`src/rtl/minc_loader_if.sv`:
```
// Instruction-ROM write port driven by minc_loader: one-cycle strobe with address and data.
interface minc_loader_if;
    logic        wr_en;
    logic [7:0]  wr_addr;
    logic [14:0] wr_data;

    modport master (output wr_en, wr_addr, wr_data);
    modport slave  (input  wr_en, wr_addr, wr_data);
endinterface

```
`src/rtl/minc_loader.sv`:
```
// UART (8N1) program loader for the minc core: writes framed 15-bit words into ROM, then releases nRESET.
// Optional trailing checksum byte enabled by defining MINC_LOADER_CSUM_EN.
module minc_loader #(
    parameter int CLK_DIV = 16
) (
    input  logic          CLK,
    input  logic          RESET,
    input  logic          RXD,
    minc_loader_if.master rom,
    output logic          cpu_nreset,
    output logic          busy,
    output logic          err
);
    localparam int CNT_W = $clog2(CLK_DIV);
    localparam logic [CNT_W-1:0] CNT_HALF = CNT_W'(CLK_DIV / 2 - 1);
    localparam logic [CNT_W-1:0] CNT_FULL = CNT_W'(CLK_DIV - 1);
    localparam logic [7:0]       SYNC_BYTE = 8'hA5;

    typedef enum logic [1:0] {RX_IDLE, RX_START, RX_DATA, RX_STOP} rx_state_t;
    typedef enum logic [2:0] {LD_IDLE, LD_COUNT, LD_LO, LD_HI, LD_CSUM, LD_RUN} ld_state_t;

    logic             r_rxd_meta, r_rxd_sync, r_rxd_prev;
    logic             w_rx_fall;
    rx_state_t        r_rx_state;
    logic [CNT_W-1:0] r_rx_cnt;
    logic [2:0]       r_bit_idx;
    logic [7:0]       r_shift, r_byte;
    logic             r_byte_vld, r_frame_err;

    ld_state_t        r_ld_state;
    logic [7:0]       r_addr, r_left, r_lo;
`ifdef MINC_LOADER_CSUM_EN
    logic [7:0]       r_csum;
`endif
    logic             r_wr_en;
    logic [7:0]       r_wr_addr;
    logic [14:0]      r_wr_data;
    logic             r_cpu_nreset, r_busy, r_err;

    // Sync flops reset high so a line idling high never looks like a start edge after reset.
    always_ff @(posedge CLK) begin
        if (RESET) begin
            r_rxd_meta <= 1'b1;
            r_rxd_sync <= 1'b1;
            r_rxd_prev <= 1'b1;
        end else begin
            // NOTE: non-blocking assignments make each flop sample the previous stage's old value.
            r_rxd_meta <= RXD;
            r_rxd_sync <= r_rxd_meta;
            r_rxd_prev <= r_rxd_sync;
        end
    end

    assign w_rx_fall = r_rxd_prev & ~r_rxd_sync;

    always_ff @(posedge CLK) begin
        if (RESET) begin
            r_rx_state  <= RX_IDLE;
            r_rx_cnt    <= '0;
            r_bit_idx   <= '0;
            r_shift     <= '0;
            r_byte      <= '0;
            r_byte_vld  <= 1'b0;
            r_frame_err <= 1'b0;
        end else begin
            r_byte_vld  <= 1'b0;
            r_frame_err <= 1'b0;
            case (r_rx_state)
                RX_IDLE: begin
                    if (w_rx_fall) begin
                        r_rx_state <= RX_START;
                        r_rx_cnt   <= '0;
                    end
                end
                RX_START: begin
                    if (r_rx_cnt == CNT_HALF) begin
                        r_rx_cnt   <= '0;
                        r_bit_idx  <= '0;
                        r_rx_state <= r_rxd_sync ? RX_IDLE : RX_DATA;
                    end else begin
                        r_rx_cnt <= r_rx_cnt + CNT_W'(1);
                    end
                end
                RX_DATA: begin
                    if (r_rx_cnt == CNT_FULL) begin
                        r_rx_cnt  <= '0;
                        r_shift   <= {r_rxd_sync, r_shift[7:1]};
                        r_bit_idx <= r_bit_idx + 3'd1;
                        if (r_bit_idx == 3'd7) r_rx_state <= RX_STOP;
                    end else begin
                        r_rx_cnt <= r_rx_cnt + CNT_W'(1);
                    end
                end
                RX_STOP: begin
                    if (r_rx_cnt == CNT_FULL) begin
                        r_rx_cnt   <= '0;
                        r_rx_state <= RX_IDLE;
                        if (r_rxd_sync) begin
                            r_byte     <= r_shift;
                            r_byte_vld <= 1'b1;
                        end else begin
                            r_frame_err <= 1'b1;
                        end
                    end else begin
                        r_rx_cnt <= r_rx_cnt + CNT_W'(1);
                    end
                end
                default: r_rx_state <= RX_IDLE;
            endcase
        end
    end

    always_ff @(posedge CLK) begin
        if (RESET) begin
            r_ld_state   <= LD_IDLE;
            r_addr       <= '0;
            r_left       <= '0;
            r_lo         <= '0;
`ifdef MINC_LOADER_CSUM_EN
            r_csum       <= '0;
`endif
            r_wr_en      <= 1'b0;
            r_wr_addr    <= '0;
            r_wr_data    <= '0;
            r_cpu_nreset <= 1'b0;
            r_busy       <= 1'b0;
            r_err        <= 1'b0;
        end else begin
            r_wr_en <= 1'b0;
`ifndef MINC_LOADER_CSUM_EN
            // Release lags RUN entry by one cycle so it follows the final write strobe.
            if (r_ld_state == LD_RUN) r_cpu_nreset <= 1'b1;
`endif
            if (r_frame_err) begin
                r_err        <= 1'b1;
                r_ld_state   <= LD_IDLE;
                r_cpu_nreset <= 1'b0;
                r_busy       <= 1'b0;
            end else if (r_byte_vld) begin
                case (r_ld_state)
                    LD_IDLE, LD_RUN: begin
                        if (r_byte == SYNC_BYTE) begin
                            r_err        <= 1'b0;
                            r_addr       <= '0;
                            r_cpu_nreset <= 1'b0;
                            r_busy       <= 1'b1;
                            r_ld_state   <= LD_COUNT;
                        end
                    end
                    LD_COUNT: begin
                        r_left     <= r_byte - 8'd1;
`ifdef MINC_LOADER_CSUM_EN
                        r_csum     <= '0;
`endif
                        r_ld_state <= LD_LO;
                    end
                    LD_LO: begin
                        r_lo       <= r_byte;
`ifdef MINC_LOADER_CSUM_EN
                        r_csum     <= r_csum + r_byte;
`endif
                        r_ld_state <= LD_HI;
                    end
                    LD_HI: begin
                        r_wr_en   <= 1'b1;
                        r_wr_addr <= r_addr;
                        r_wr_data <= {r_byte[6:0], r_lo};
                        r_addr    <= r_addr + 8'd1;
`ifdef MINC_LOADER_CSUM_EN
                        r_csum    <= r_csum + r_byte;
`endif
                        if (r_left == 8'd0) begin
`ifdef MINC_LOADER_CSUM_EN
                            r_ld_state <= LD_CSUM;
`else
                            r_ld_state <= LD_RUN;
                            r_busy     <= 1'b0;
`endif
                        end else begin
                            r_left     <= r_left - 8'd1;
                            r_ld_state <= LD_LO;
                        end
                    end
`ifdef MINC_LOADER_CSUM_EN
                    LD_CSUM: begin
                        r_busy <= 1'b0;
                        if (r_byte == r_csum) begin
                            r_cpu_nreset <= 1'b1;
                            r_ld_state   <= LD_RUN;
                        end else begin
                            r_err      <= 1'b1;
                            r_ld_state <= LD_IDLE;
                        end
                    end
`endif
                    default: r_ld_state <= LD_IDLE;
                endcase
            end
        end
    end

    assign rom.wr_en   = r_wr_en;
    assign rom.wr_addr = r_wr_addr;
    assign rom.wr_data = r_wr_data;
    assign cpu_nreset  = r_cpu_nreset;
    assign busy        = r_busy;
    assign err         = r_err;
endmodule

```
`src/flat_wrapper.sv`:
```
// flat-port wrapper written by rule: the top's interface ports become plain ports
module minc_loader_flat 
#(
    parameter int CLK_DIV = 16
)
  (CLK, RESET, RXD, cpu_nreset, busy, err, rom_wr_en, rom_wr_addr, rom_wr_data);
  minc_loader_if rom_i ();
  input  logic CLK;
  input  logic RESET;
  input  logic RXD;
  output logic cpu_nreset;
  output logic busy;
  output logic err;
  output wire logic [$bits(rom_i.wr_en)-1:0] rom_wr_en;
  output wire logic [$bits(rom_i.wr_addr)-1:0] rom_wr_addr;
  output wire logic [$bits(rom_i.wr_data)-1:0] rom_wr_data;
  assign rom_wr_en = rom_i.wr_en;
  assign rom_wr_addr = rom_i.wr_addr;
  assign rom_wr_data = rom_i.wr_data;
  minc_loader #(.CLK_DIV(CLK_DIV)) u_core (.CLK(CLK), .RESET(RESET), .RXD(RXD), .rom(rom_i), .cpu_nreset(cpu_nreset), .busy(busy), .err(err));
endmodule
```
`config.mk`:
```
export PLATFORM = ihp-sg13g2
export DESIGN_NAME = minc_loader_flat
export DESIGN_NICKNAME = d
export VERILOG_FILES = /design/src/rtl/minc_loader_if.sv /design/src/rtl/minc_loader.sv /design/src/flat_wrapper.sv
export SDC_FILE = /design/constraint.sdc
export NUM_CORES = 1
export LEC_CHECK = 0
export ABC_AREA = 1
export BUFFER_PORTS_ARGS = -buffer_cell sg13g2_buf_2
export CAP_MARGIN = 25
export CELL_PAD_IN_SITES_DETAIL_PLACEMENT = 0
export CELL_PAD_IN_SITES_GLOBAL_PLACEMENT = 1
export CORE_ASPECT_RATIO = 0.75
export CORE_MARGIN = 20
export CORE_UTILIZATION = 38
export DETAILED_ROUTE_END_ITERATION = 10
export GPL_TIMING_DRIVEN = 0
export PLACE_DENSITY = 0.72
export SYNTH_ARGS = -nofsm -noshare
export SYNTH_HDL_FRONTEND = slang
export SYNTH_SLANG_ARGS = --single-unit
```
`constraint.sdc`:
```
create_clock -name CLK -period 1.53 [get_ports CLK]
set_input_delay 0.306 -clock CLK [delete_from_list [all_inputs] [get_ports CLK]]
set_output_delay 0.306 -clock CLK [all_outputs]
set_load 0.03 [all_outputs]
```
==> results of run 1 <==
-- cell families (layout without fill, tap and decap cells) --
logic type / Yosys count / count (layout)
simple gates: 112 / 112
flops: 84 / 84
other cells: 1 / 84
xor+xnor: 2 / 2
compound gates: 150 / 150
buf+inv: 84 / 161
-- worst max-delay path by stage --
stage,from,endpoint
2_1_floorplan,u_core.r_ld_state[2],u_core.r_left[7]
4_1_cts,u_core.r_ld_state[1],u_core.rom.wr_data[9]
3_3_place_gp,u_core.r_ld_state[1],u_core.rom.wr_data[12]
3_5_place_dp,u_core.r_ld_state[1],u_core.rom.wr_data[9]
5_1_grt,u_core.r_byte[5],u_core.r_addr[3]
6_report,u_core.r_ld_state[2],u_core.r_left[7]
-- state kept, by name (all words and copies together), names as in the netlist, 2 cells and up --
name	flops
u_core.r_addr	8
u_core.r_bit_idx	3
u_core.r_byte	8
u_core.r_ld_state	3
u_core.r_left	8
u_core.r_lo	8
u_core.r_rx_cnt	4
u_core.r_rx_state	2
u_core.r_shift	8
u_core.rom.wr_addr	8
u_core.rom.wr_data	15
-- routing by layer --
layer | GRT usage, % | share of wire (%) | vias up | routed length [µm]
Metal1 | - | - | 1736 | -
Metal4 | 0.04450 | 1.8 | 0 | 228
Metal2 | 14.00 | 51 | 1338 | 6650
Metal3 | 10.04 | 47 | 38 | 6107
Metal5 | 0 | 0 | - | 0
-- final cells by class --
class	instances	area, µm²
Buffer	20	163.3
Clock buffer	17	749.3
Clock inverter	12	65.32
Fill cell	1042	8820
Inverter	64	372.0
Multi-Input combinational cell	264	2364
Sequential cell	84	4117
Tie cell	84	609.6
Timing Repair Buffer	48	430.0
-- timing repair --
item / 4_1_cts / 5_1_grt
resized for setup: 11 / 10
setup endpoints to repair: 23 / 31
pin swaps: 0 / 2
setup buffers: 0 / 1
endpoints found under the hold margin: 0 / 0
-- Yosys cell counts (2+ instances only) --
cell and instances:
nor3_1 15, inv_1 61, buf_1 16, a22oi_1 2, a221oi_1 2, nand2_2 3, dfrbpq_1 84, nor4_1 2
o21ai_1 68, nor2_1 26, nand4_1 3, a21oi_1 78, nand3_1 11, nand2_1 34, nor2b_1 7, buf_2 3
nand2b_1 6
-- stage by stage --
stage          setup slack, ps  TNS (ps)  util, %  total power, µW
2_1_floorplan            307.9         0        -             3096
3_3_place_gp             7.322         0    44.36             3120
3_5_place_dp            -297.7     -3740    45.14             3129
4_1_cts                  11.37         0    49.96             5452
5_1_grt                  9.684         0    50.14             5558
6_report                 121.9         0    50.14             5418
-- power groups by stage --
stage | Combinational (µW) | Sequential (µW) | Clock (µW)
6_report | 109 | 2990 | 2320
5_1_grt | 128 | 2990 | 2440
4_1_cts | 108 | 2990 | 2350
3_5_place_dp | 108 | 3020 | 0
3_3_place_gp | 100 | 3020 | 0
2_1_floorplan | 78.3 | 3020 | 0
==> summary.md, run 1 <==
| Metric | Value |
|---|---|
| Finished Layout Cells | `593` |
| CTS tree | `built` |
| Num Clock Sinks | `84` |
| Worst min path class | `primary input to register` |
| P per Cell Area | `just over 600 nW/µm²` |
| Clk buf depth | `2` |
| Worst setup SP type | `register` |
| Status | `complete, but fails checks` |
| Most common cell after layout, fill and taps aside | `tiehi` |
| CP endpoint kind | `register` |
| CORE AREA | `17690 µm²` |
| Yosys top cell area share | `approximately three fifths` |
| XOR/XNOR Fraction of Synth Area | `less than 1%` |
| Root buf cell | `buf_8` |
| Distinct cells, synth | `29` |
| Avg Inst Size Synth | `16.15 µm²` |
| First-pass GRT wire length | `20400 µm` |
| Crit-path slowest cell | `dfrbpq_1` |
| # Taps | `0` |
| Path depth of the worst reg2reg path | `12` |
| Area share of and/or/nand/nor cells after synthesis | `between 10 and 15%` |
| FP Rows | `30` |
| CP arrival | `1600 ps` |
| Area Growth Syn to Fin | `26.89%` |
| Hold depth | `2` |
| Hold Vio Cnt, Final | `0` |
| Die footprint | `30960 µm²` |
| Crit path time final | `roughly 1400 ps` |
| Switching share of power | `15.10%` |
| Detailed Routing Iterations Pass 1 | `4` |
| Die Ht | `157.5 µm` |
| Violated checks | `max-fanout violations` |
| Dpl cells | `563` |
| CP max stage delay | `210 ps` |
| RePlAce Congestion | `0.4881` |
| Fin. max-slew vios | `0` |
| Sequential Power Share | `around 55%` |
| Nets | `roughly 600` |
| Period Utilization, post-route | `92.03%` |
| Seq cells post-synth | `84` |
| Residual DRC | `0` |
| Hold Path Origin | `RXD` |
| Post-synthesis cell count | `~430` |
| DR iter-0 viols | `approximately 150` |
| Largest net degree at the start of global routing | `17` |
| Hold Path Sink | `u_core.r_rxd_meta` |
| Clock power share | `42.7%` |
| Synthesized cell area | `approximately 7000 µm²` |
| Fin Hold WS | `180.0 ps` |
| Yosys Warn Count | `1` |
| Peak supply drop | `a little under 9000 µV` |
| Ranking of synthesized cells by area | `dfrbpq_1 59%, a21oi_1 10%, o21ai_1 8.8%, inv_1 4.7%, nand2_1 3.5%` |
| Max Cap Viol | `0` |
| Setup CP Type | `register to register` |
| Synth Flop Type | `dfrbpq_1` |
| Max-fanout violation count | `1` |
| Cell area after layout | `8871 µm²` |
| Leakage | `0.5935 µW` |
| Max frequency | `710.2 MHz` |
| Vias in the first global route | `3242` |
| Die X | `196.6 µm` |
| CTS buffer count | `17` |
| CP Cell Sequence | `inv_4 > nand3_1 > buf_4 > buf_2 > buf_2 > nand2_1 > o21ai_1 > nor3_2 > nand3_1 > nand2b_1 > nor2b_1 > nor2b_1` |
| RSZ-0062 raised after global routing | `no` |
| # IOs | `30` |
| GRT Overall Usage | `roughly 5.9%` |
| Clk pin slew, worst setup/hold paths | `30 ps` |
| Mux cell area share after synthesis | `0%` |
| Synth area leader | `dfrbpq_1` |
| Initial antenna violation count | `0` |
| Via count | `3112` |
| Placed cell areas | `7985 µm²` |
| Starting Density | `between 30% and 40%` |
| HPWL Detailed | `10020 µm` |
| Worst path depth | `12` |
| Reg2reg end | `u_core.r_left[7]` |
| Worst EP required | `between 1500 and 2000 ps` |
| Worst relative slew slack | `91.22%` |
| Share of layout cells above drive strength 1 | `approximately 13%` |
| Post-synthesis compound-gate area fraction | `between 15 and 20%` |
| R2r startpoint | `u_core.r_ld_state[2]` |
| # setup viols final | `0` |
| Routed WL | `12990 µm` |
| Remaining antenna violation count after routing | `0` |
| WL/cell | `21.90 µm` |
| Vias per inst | `5.248` |
| Cell family with most CP delay | `simple AND/OR/NAND/NOR gates` |
| Largest family of logic cells by synthesized area | `compound AO/OA/AOI/OAI gates` |
| Most frequent cells in the layout | `84 x tiehi, 83 x dfrbpq_1, 78 x a21oi_1` |
| Htree depth | `4` |
| Hold_buf cts | `0` |
| Buf/Inv on CP | `4` |
| Internal Power | `4599 µW` |
| N_diodes | `0` |
| Worst Tran Pin Value | `around 220 ps` |
| Psw | `818.3 µW` |
| Worst-path fanout max | `8` |
| Logic pwr share | `roughly 2.0%` |
| Reg2Reg Setup Slack | `120 ps` |
| Port-buffer cells | `28` |
| Clock Latency Late Sink | `approximately 300 ps` |
| GRT overflow | `0` |
| Clock Skews | `9.553 ps` |
| Post-synthesis sequential area ratio | `58.86%` |
No activity file was read; power rests on OpenSTA's default activity.
==> inputs of run 2 (changes only) <==
- CORE_MARGIN: 20 -> 22
- CTS_BUF_LIST: default -> sg13g2_buf_8
==> summary.md, run 2 (synthesized netlist as in run 1, its figures left out) <==
| Metric | Value |
|---|---|
| GRT overflow | `0 (unchanged)` |
| Starting Density | `39.40% (-0.12 points)` |
| Hold_buf cts | `0 (unchanged)` |
| Area Growth Syn to Fin | `22.29%` |
| Vias in the first global route | `3323 (+2.5%)` |
| Max frequency | `695.5 MHz (-2.1%)` |
| # Taps | `0 (unchanged)` |
| Htree depth | `4 (unchanged)` |
| Residual DRC | `0 (unchanged)` |
| FP Rows | `30 (unchanged)` |
| N_diodes | `0 (unchanged)` |
| CP arrival | `1530 ps (-70 ps)` |
| Worst Tran Pin Value | `235.8 ps (+15.69 ps)` |
| Crit path time final | `1438 ps (+29.78 ps)` |
| CP endpoint kind | `register` |
| Worst EP required | `1620 ps (-100 ps)` |
| HPWL Detailed | `10320 µm (+3.0%)` |
| Worst relative slew slack | `90.60% (-0.63 points)` |
| DR iter-0 viols | `180 (+17%)` |
| Finished Layout Cells | `597 (+0.67%)` |
| CTS buffer count | `17 (unchanged)` |
| Clk pin slew, worst setup/hold paths | `30 ps (about the same)` |
| Share of layout cells above drive strength 1 | `12.40% (-0.25 points)` |
| # setup viols final | `0 (unchanged)` |
| Worst-path fanout max | `8 (unchanged)` |
| Max Cap Viol | `0 (unchanged)` |
| Max reg flops | `15 (unchanged)` |
| Period Utilization, post-route | `93.98% (+1.9 points)` |
| Clock Skews | `5.853 ps (-3.700 ps)` |
| Clock Latency Late Sink | `230 ps (-70 ps)` |
| Nets | `590 (+0.68%)` |
| Routed WL | `13370 µm (+2.9%)` |
| Worst setup SP type | `register` |
| Fin. max-slew vios | `0 (unchanged)` |
| Detailed Routing Iterations Pass 1 | `4 (unchanged)` |
| Die Ht | `161.5 µm (+2.5%)` |
| Clk buf depth | `2 (unchanged)` |
| Violated checks | `max-fanout violations` |
| Die footprint | `32390 µm² (+4.6%)` |
| Port-buffer cells | `28 (unchanged)` |
| Worst min path class | `primary input to register` |
| Leakage | `0.6085 µW (+2.5%)` |
| Setup CP Type | `register to register` |
| First-pass GRT wire length | `20820 µm (+2.0%)` |
| Via count | `3207 (+3.1%)` |
| Root buf cell | `buf_8` |
| WL/cell | `22.39 µm (+2.2%)` |
| Most frequent cells in the layout | `84 x tiehi, 83 x dfrbpq_1, 78 x a21oi_1` |
| Status | `complete, but fails checks` |
| GRT Overall Usage | `5.683% (-0.21 points)` |
| Largest net degree at the start of global routing | `17 (unchanged)` |
| Die X | `200.6 µm (+2.0%)` |
| Initial antenna violation count | `0 (unchanged)` |
| Remaining antenna violation count after routing | `0 (unchanged)` |
| Setup TNS | `0 ps (unchanged)` |
| Peak supply drop | `5369 µV (-39%)` |
| # IOs | `30 (unchanged)` |
| Max-fanout violation count | `1 (unchanged)` |
| RePlAce Congestion | `0.4752 (-2.6%)` |
| Most common cell after layout, fill and taps aside | `tiehi` |
| CORE AREA | `17740 µm² (+0.31%)` |
| Hold Vio Cnt, Final | `0 (unchanged)` |
| P per Cell Area | `529.3 nW/µm² (-13%)` |
| Dpl cells | `563 (unchanged)` |
| Num Clock Sinks | `84 (unchanged)` |
| CTS tree | `built` |
| Vias per inst | `5.372 (+2.4%)` |
==> run 2: where the power goes <==
group | internal, µW | switching (µW) | total (µW)
Combinational | 28.0 | 84.6 | 113
Sequential | 2980 | 10.1 | 2990
Clock | 832 | 588 | 1420
Total | 3840 | 683 | 4520
==> run 2: per-layer routing <==
metal	GRT usage, %	up-vias	wire, µm
Metal5	0	-	0
Metal4	0	0	191
Metal3	9.669	54	6146
Metal2	13.44	1415	7028
Metal1	-	1738	-
==> run 2: area by class of cell <==
| class | instances | area [µm²] |
|---|---|---|
| Clock inverter | 12 | 65.32 |
| Timing Repair Buffer | 52 | 457.2 |
| Multi-Input combinational cell | 264 | 2364 |
| Clock buffer | 17 | 401.0 |
| Tie cell | 84 | 609.6 |
| Inverter | 64 | 372.0 |
| Buffer | 20 | 163.3 |
| Fill cell | 1058 | 9195 |
| Sequential cell | 84 | 4117 |
==> run 2: what timing repair did <==
| item | in CTS | in global routing |
|---|---|---|
| gates cloned | 0 | 0 |
| pin swaps | 0 | 3 |
| endpoints found under the setup margin | 27 | 31 |
| setup buffers | 0 | 5 |
| gates resized for setup | 11 | 9 |
==> run 2: worst max-delay path, cell delays in order (launching register included) <==
cell and delay [ps]:
dfrbpq_1 180, inv_1 90, nor4_1 160, nand4_1 220
nand2_2 120, nand3_1 90, buf_2 130, inv_1 120
a21oi_1 90, nor3_1 100
==> run 2: worst paths after layout <==
path | from | endpoint | slack (ps) | cells after the start
worst max-delay path | u_core.r_byte[2] | u_core.r_addr[4] | 90 | 9
worst max register to register | u_core.r_byte[2] | u_core.r_addr[4] | 90 | 9
worst min register to register | u_core.r_rxd_meta | u_core.r_rxd_sync | 270 | 1
worst min-delay path | RXD | u_core.r_rxd_meta | 230 | 2
==> run 2: stage by stage <==
step	setup WS [ps]	area, µm²	hold WS [ps]	total power (µW)	util [%]
final	92.11	8549	234.8	4525	48.18
after global routing	-0.8674	8549	212.6	4653	48.18
after CTS	12.02	8481	220.6	4560	47.79
after detailed placement	-325.8	7985	258.5	3129	45.00
after global placement	20.12	7847	255.4	3120	44.22
after floorplan	307.9	7593	252.6	3096	-
==> inputs of run 3 (changes only) <==
- clock period: 1.53 -> 1.85 ns (I/O delays scaled with it)
==> summary.md, run 3 (synthesized netlist as in run 1, its figures left out) <==
| Metric | Value |
|---|---|
| Area Growth Syn to Fin | `21.02%` |
| Worst path depth | `11 (+2)` |
| Sequential Area | `4115 µm² (about the same)` |
| Crit-path slowest cell | `dfrbpq_1` |
| CP endpoint kind | `register` |
| Postcts setup bufs | `0 (unchanged)` |
| Clock power share | `31.5% (about the same)` |
| Area taken by multi-input logic gates | `2346 µm² (-0.77%)` |
| Finished Layout Cells | `592 (-0.84%)` |
| WL/cell | `22.38 µm (about the same)` |
| Hold_buf cts | `0 (unchanged)` |
| Logic pwr share | `2.5% (about the same)` |
| Metal4 wire length | `60 µm (-69%)` |
| Peak supply drop | `7570 µV (+41%)` |
| Dpl cells | `563 (unchanged)` |
| Most frequent cells in the layout | `84 x dfrbpq_1, 84 x tiehi, 78 x a21oi_1` |
| Die footprint | `32390 µm² (unchanged)` |
| Reg2Reg Setup Slack | `170 ps (+80 ps)` |
| Wl on Metal2 | `6982 µm (-0.65%)` |
| Hold Vio Cnt, Final | `0 (unchanged)` |
| Metal3 Routed Length | `6205 µm (+0.96%)` |
| Vias per inst | `5.348 (-0.44%)` |
| First-pass GRT wire length | `20870 µm (+0.24%)` |
| Clk pin slew, worst setup/hold paths | `30 ps (about the same)` |
| RePlAce Congestion | `0.4752 (unchanged)` |
| Psw | `568.1 µW (-17%)` |
| Buf/Inv on CP | `7 (+4)` |
| CTS buffer count | `17 (unchanged)` |
| Remaining antenna violation count after routing | `0 (unchanged)` |
| P per Cell Area | `442.7 nW/µm² (-16%)` |
| Fill count | `1056 (-0.19%)` |
| Pre-CTS setup slack | `-5.768 ps (+320.0 ps)` |
| N_diodes | `0 (unchanged)` |
| Max Cap Viol | `0 (unchanged)` |
| Htree depth | `4 (unchanged)` |
| Worst-path fanout max | `8 (unchanged)` |
| HPWL Detailed | `10320 µm (unchanged)` |
| Routed WL | `13250 µm (-0.88%)` |
| Period Utilization, post-route | `90.77% (-3.2 points)` |
| Largest net degree at the start of global routing | `17 (unchanged)` |
| CORE AREA | `17740 µm² (unchanged)` |
| Hold depth | `1 (-1)` |
| Detailed Routing Iterations Pass 1 | `6 (+2)` |
| Starting Density | `39.40% (unchanged)` |
| Port-buffer cells | `28 (unchanged)` |
| CP arrival | `1780 ps (+250 ps)` |
| Worst setup SP type | `register` |
| # setup viols final | `0 (unchanged)` |
| # Taps | `0 (unchanged)` |
| Worst Tran Pin Value | `276.3 ps (+40.45 ps)` |
| Fin. max-slew vios | `0 (unchanged)` |
| Violated checks | `max-fanout violations` |
| Root buf cell | `buf_8` |
| Initial antenna violation count | `0 (unchanged)` |
| Path depth of the worst reg2reg path | `11 (+2)` |
| Residual DRC | `0 (unchanged)` |
| Internal Power | `3177 µW (-17%)` |
| Cell family with most CP delay | `buffers and inverters` |
| Worst relative slew slack | `88.98% (-1.6 points)` |
| CP max stage delay | `250 ps (+30 ps)` |
| CTS tree | `built` |
| DR iter-0 viols | `183 (+1.7%)` |
| RSZ-0062 raised after global routing | `no` |
| Crit path time final | `1679 ps (+241.4 ps)` |
| Via count | `3166 (-1.3%)` |
| Max frequency | `595.5 MHz (-14%)` |
| Setup CP Type | `register to register` |
| Clock Latency Late Sink | `230 ps (about the same)` |
| Leakage | `0.6142 µW (+0.94%)` |
| GRT Overall Usage | `5.689% (+0.0061 points)` |
| # IOs | `30 (unchanged)` |
| GRT overflow | `0 (unchanged)` |
| Share of layout cells above drive strength 1 | `10.30% (-2.1 points)` |
| Die X | `200.6 µm (unchanged)` |
| Max reg flops | `15 (unchanged)` |
| Worst EP required | `1950 ps (+330 ps)` |
| Max-fanout violation count | `1 (unchanged)` |
| Cell area after layout | `8461 µm² (-1.0%)` |
| Worst min path class | `register to register` |
| Clock Skews | `5.713 ps (-0.1406 ps)` |
| FP Rows | `30 (unchanged)` |
| Fin Hold WS | `268.3 ps (+33.48 ps)` |
| Status | `complete, but fails checks` |
| Clk buf depth | `2 (unchanged)` |
| CP Cell Sequence | `nand3_1 > buf_4 > inv_8 > buf_1 > nand2_2 > buf_2 > inv_1 > buf_1 > buf_2 > o21ai_1 > a21oi_1` |
| Nets | `585 (-0.85%)` |
| Vias in the first global route | `3336 (+0.39%)` |
| Sequential Power Share | `66.1% (about the same)` |
| Switching share of power | `15.17% (+0.082 points)` |
| Die Ht | `161.5 µm (unchanged)` |
| Setup TNS | `0 ps (unchanged)` |
| Final Worst Setup Slack | `170.7 ps (+78.56 ps)` |
| Placed cell areas | `7985 µm² (unchanged)` |
| Num Clock Sinks | `84 (unchanged)` |
==> run 3: layout make-up <==
class / instances / area share, %
Sequential cell: 84 / 48.64
Multi-Input combinational cell: 264 / 27.73
Tie cell: 84 / 7.206
Clock buffer: 17 / 4.739
Timing Repair Buffer: 47 / 4.697
Inverter: 64 / 4.353
Buffer: 20 / 1.866
Clock inverter: 12 / 0.7720
==> run 3: stage by stage <==
stage | total power (µW) | util (%)
after detailed placement | 2588 | 45.00
final | 3746 | 47.68
after floorplan | 2560 | -
after global routing | 3848 | 47.68
after global placement | 2581 | 44.22
after CTS | 3771 | 47.64
==> run 3: layer usage <==
layer / up-vias / global-route usage (%) / share of wire (%)
Metal3: 26 / 9.723 / 47
Metal2: 1413 / 13.40 / 53
Metal1: 1727 / - / -
Metal4: 0 / 0 / 0.45
Metal5: - / 0 / 0
==> run 3: power by group through the flow <==
stage	Sequential (µW)	Clock (µW)	Combinational, µW
after floorplan	2500	0	64.8
after global placement	2500	0	83.2
after detailed placement	2500	0	90.2
after CTS	2470	1210	90.6
after global routing	2470	1270	107
final	2470	1180	93.5
==> run 3: final timing paths <==
kind / startpoint / end
max: u_core.r_ld_state[1] / u_core.rom.wr_data[12]
max reg2reg: u_core.r_ld_state[1] / u_core.rom.wr_data[12]
min reg2reg: u_core.r_rxd_meta / u_core.r_rxd_sync
min: u_core.r_rxd_meta / u_core.r_rxd_sync
==> run 3: what timing repair did <==
action                     CTS  global route
hold endpoints to repair     0             0
setup endpoints to repair    2            13
gates resized for setup      1             3
gates cloned                 0             0
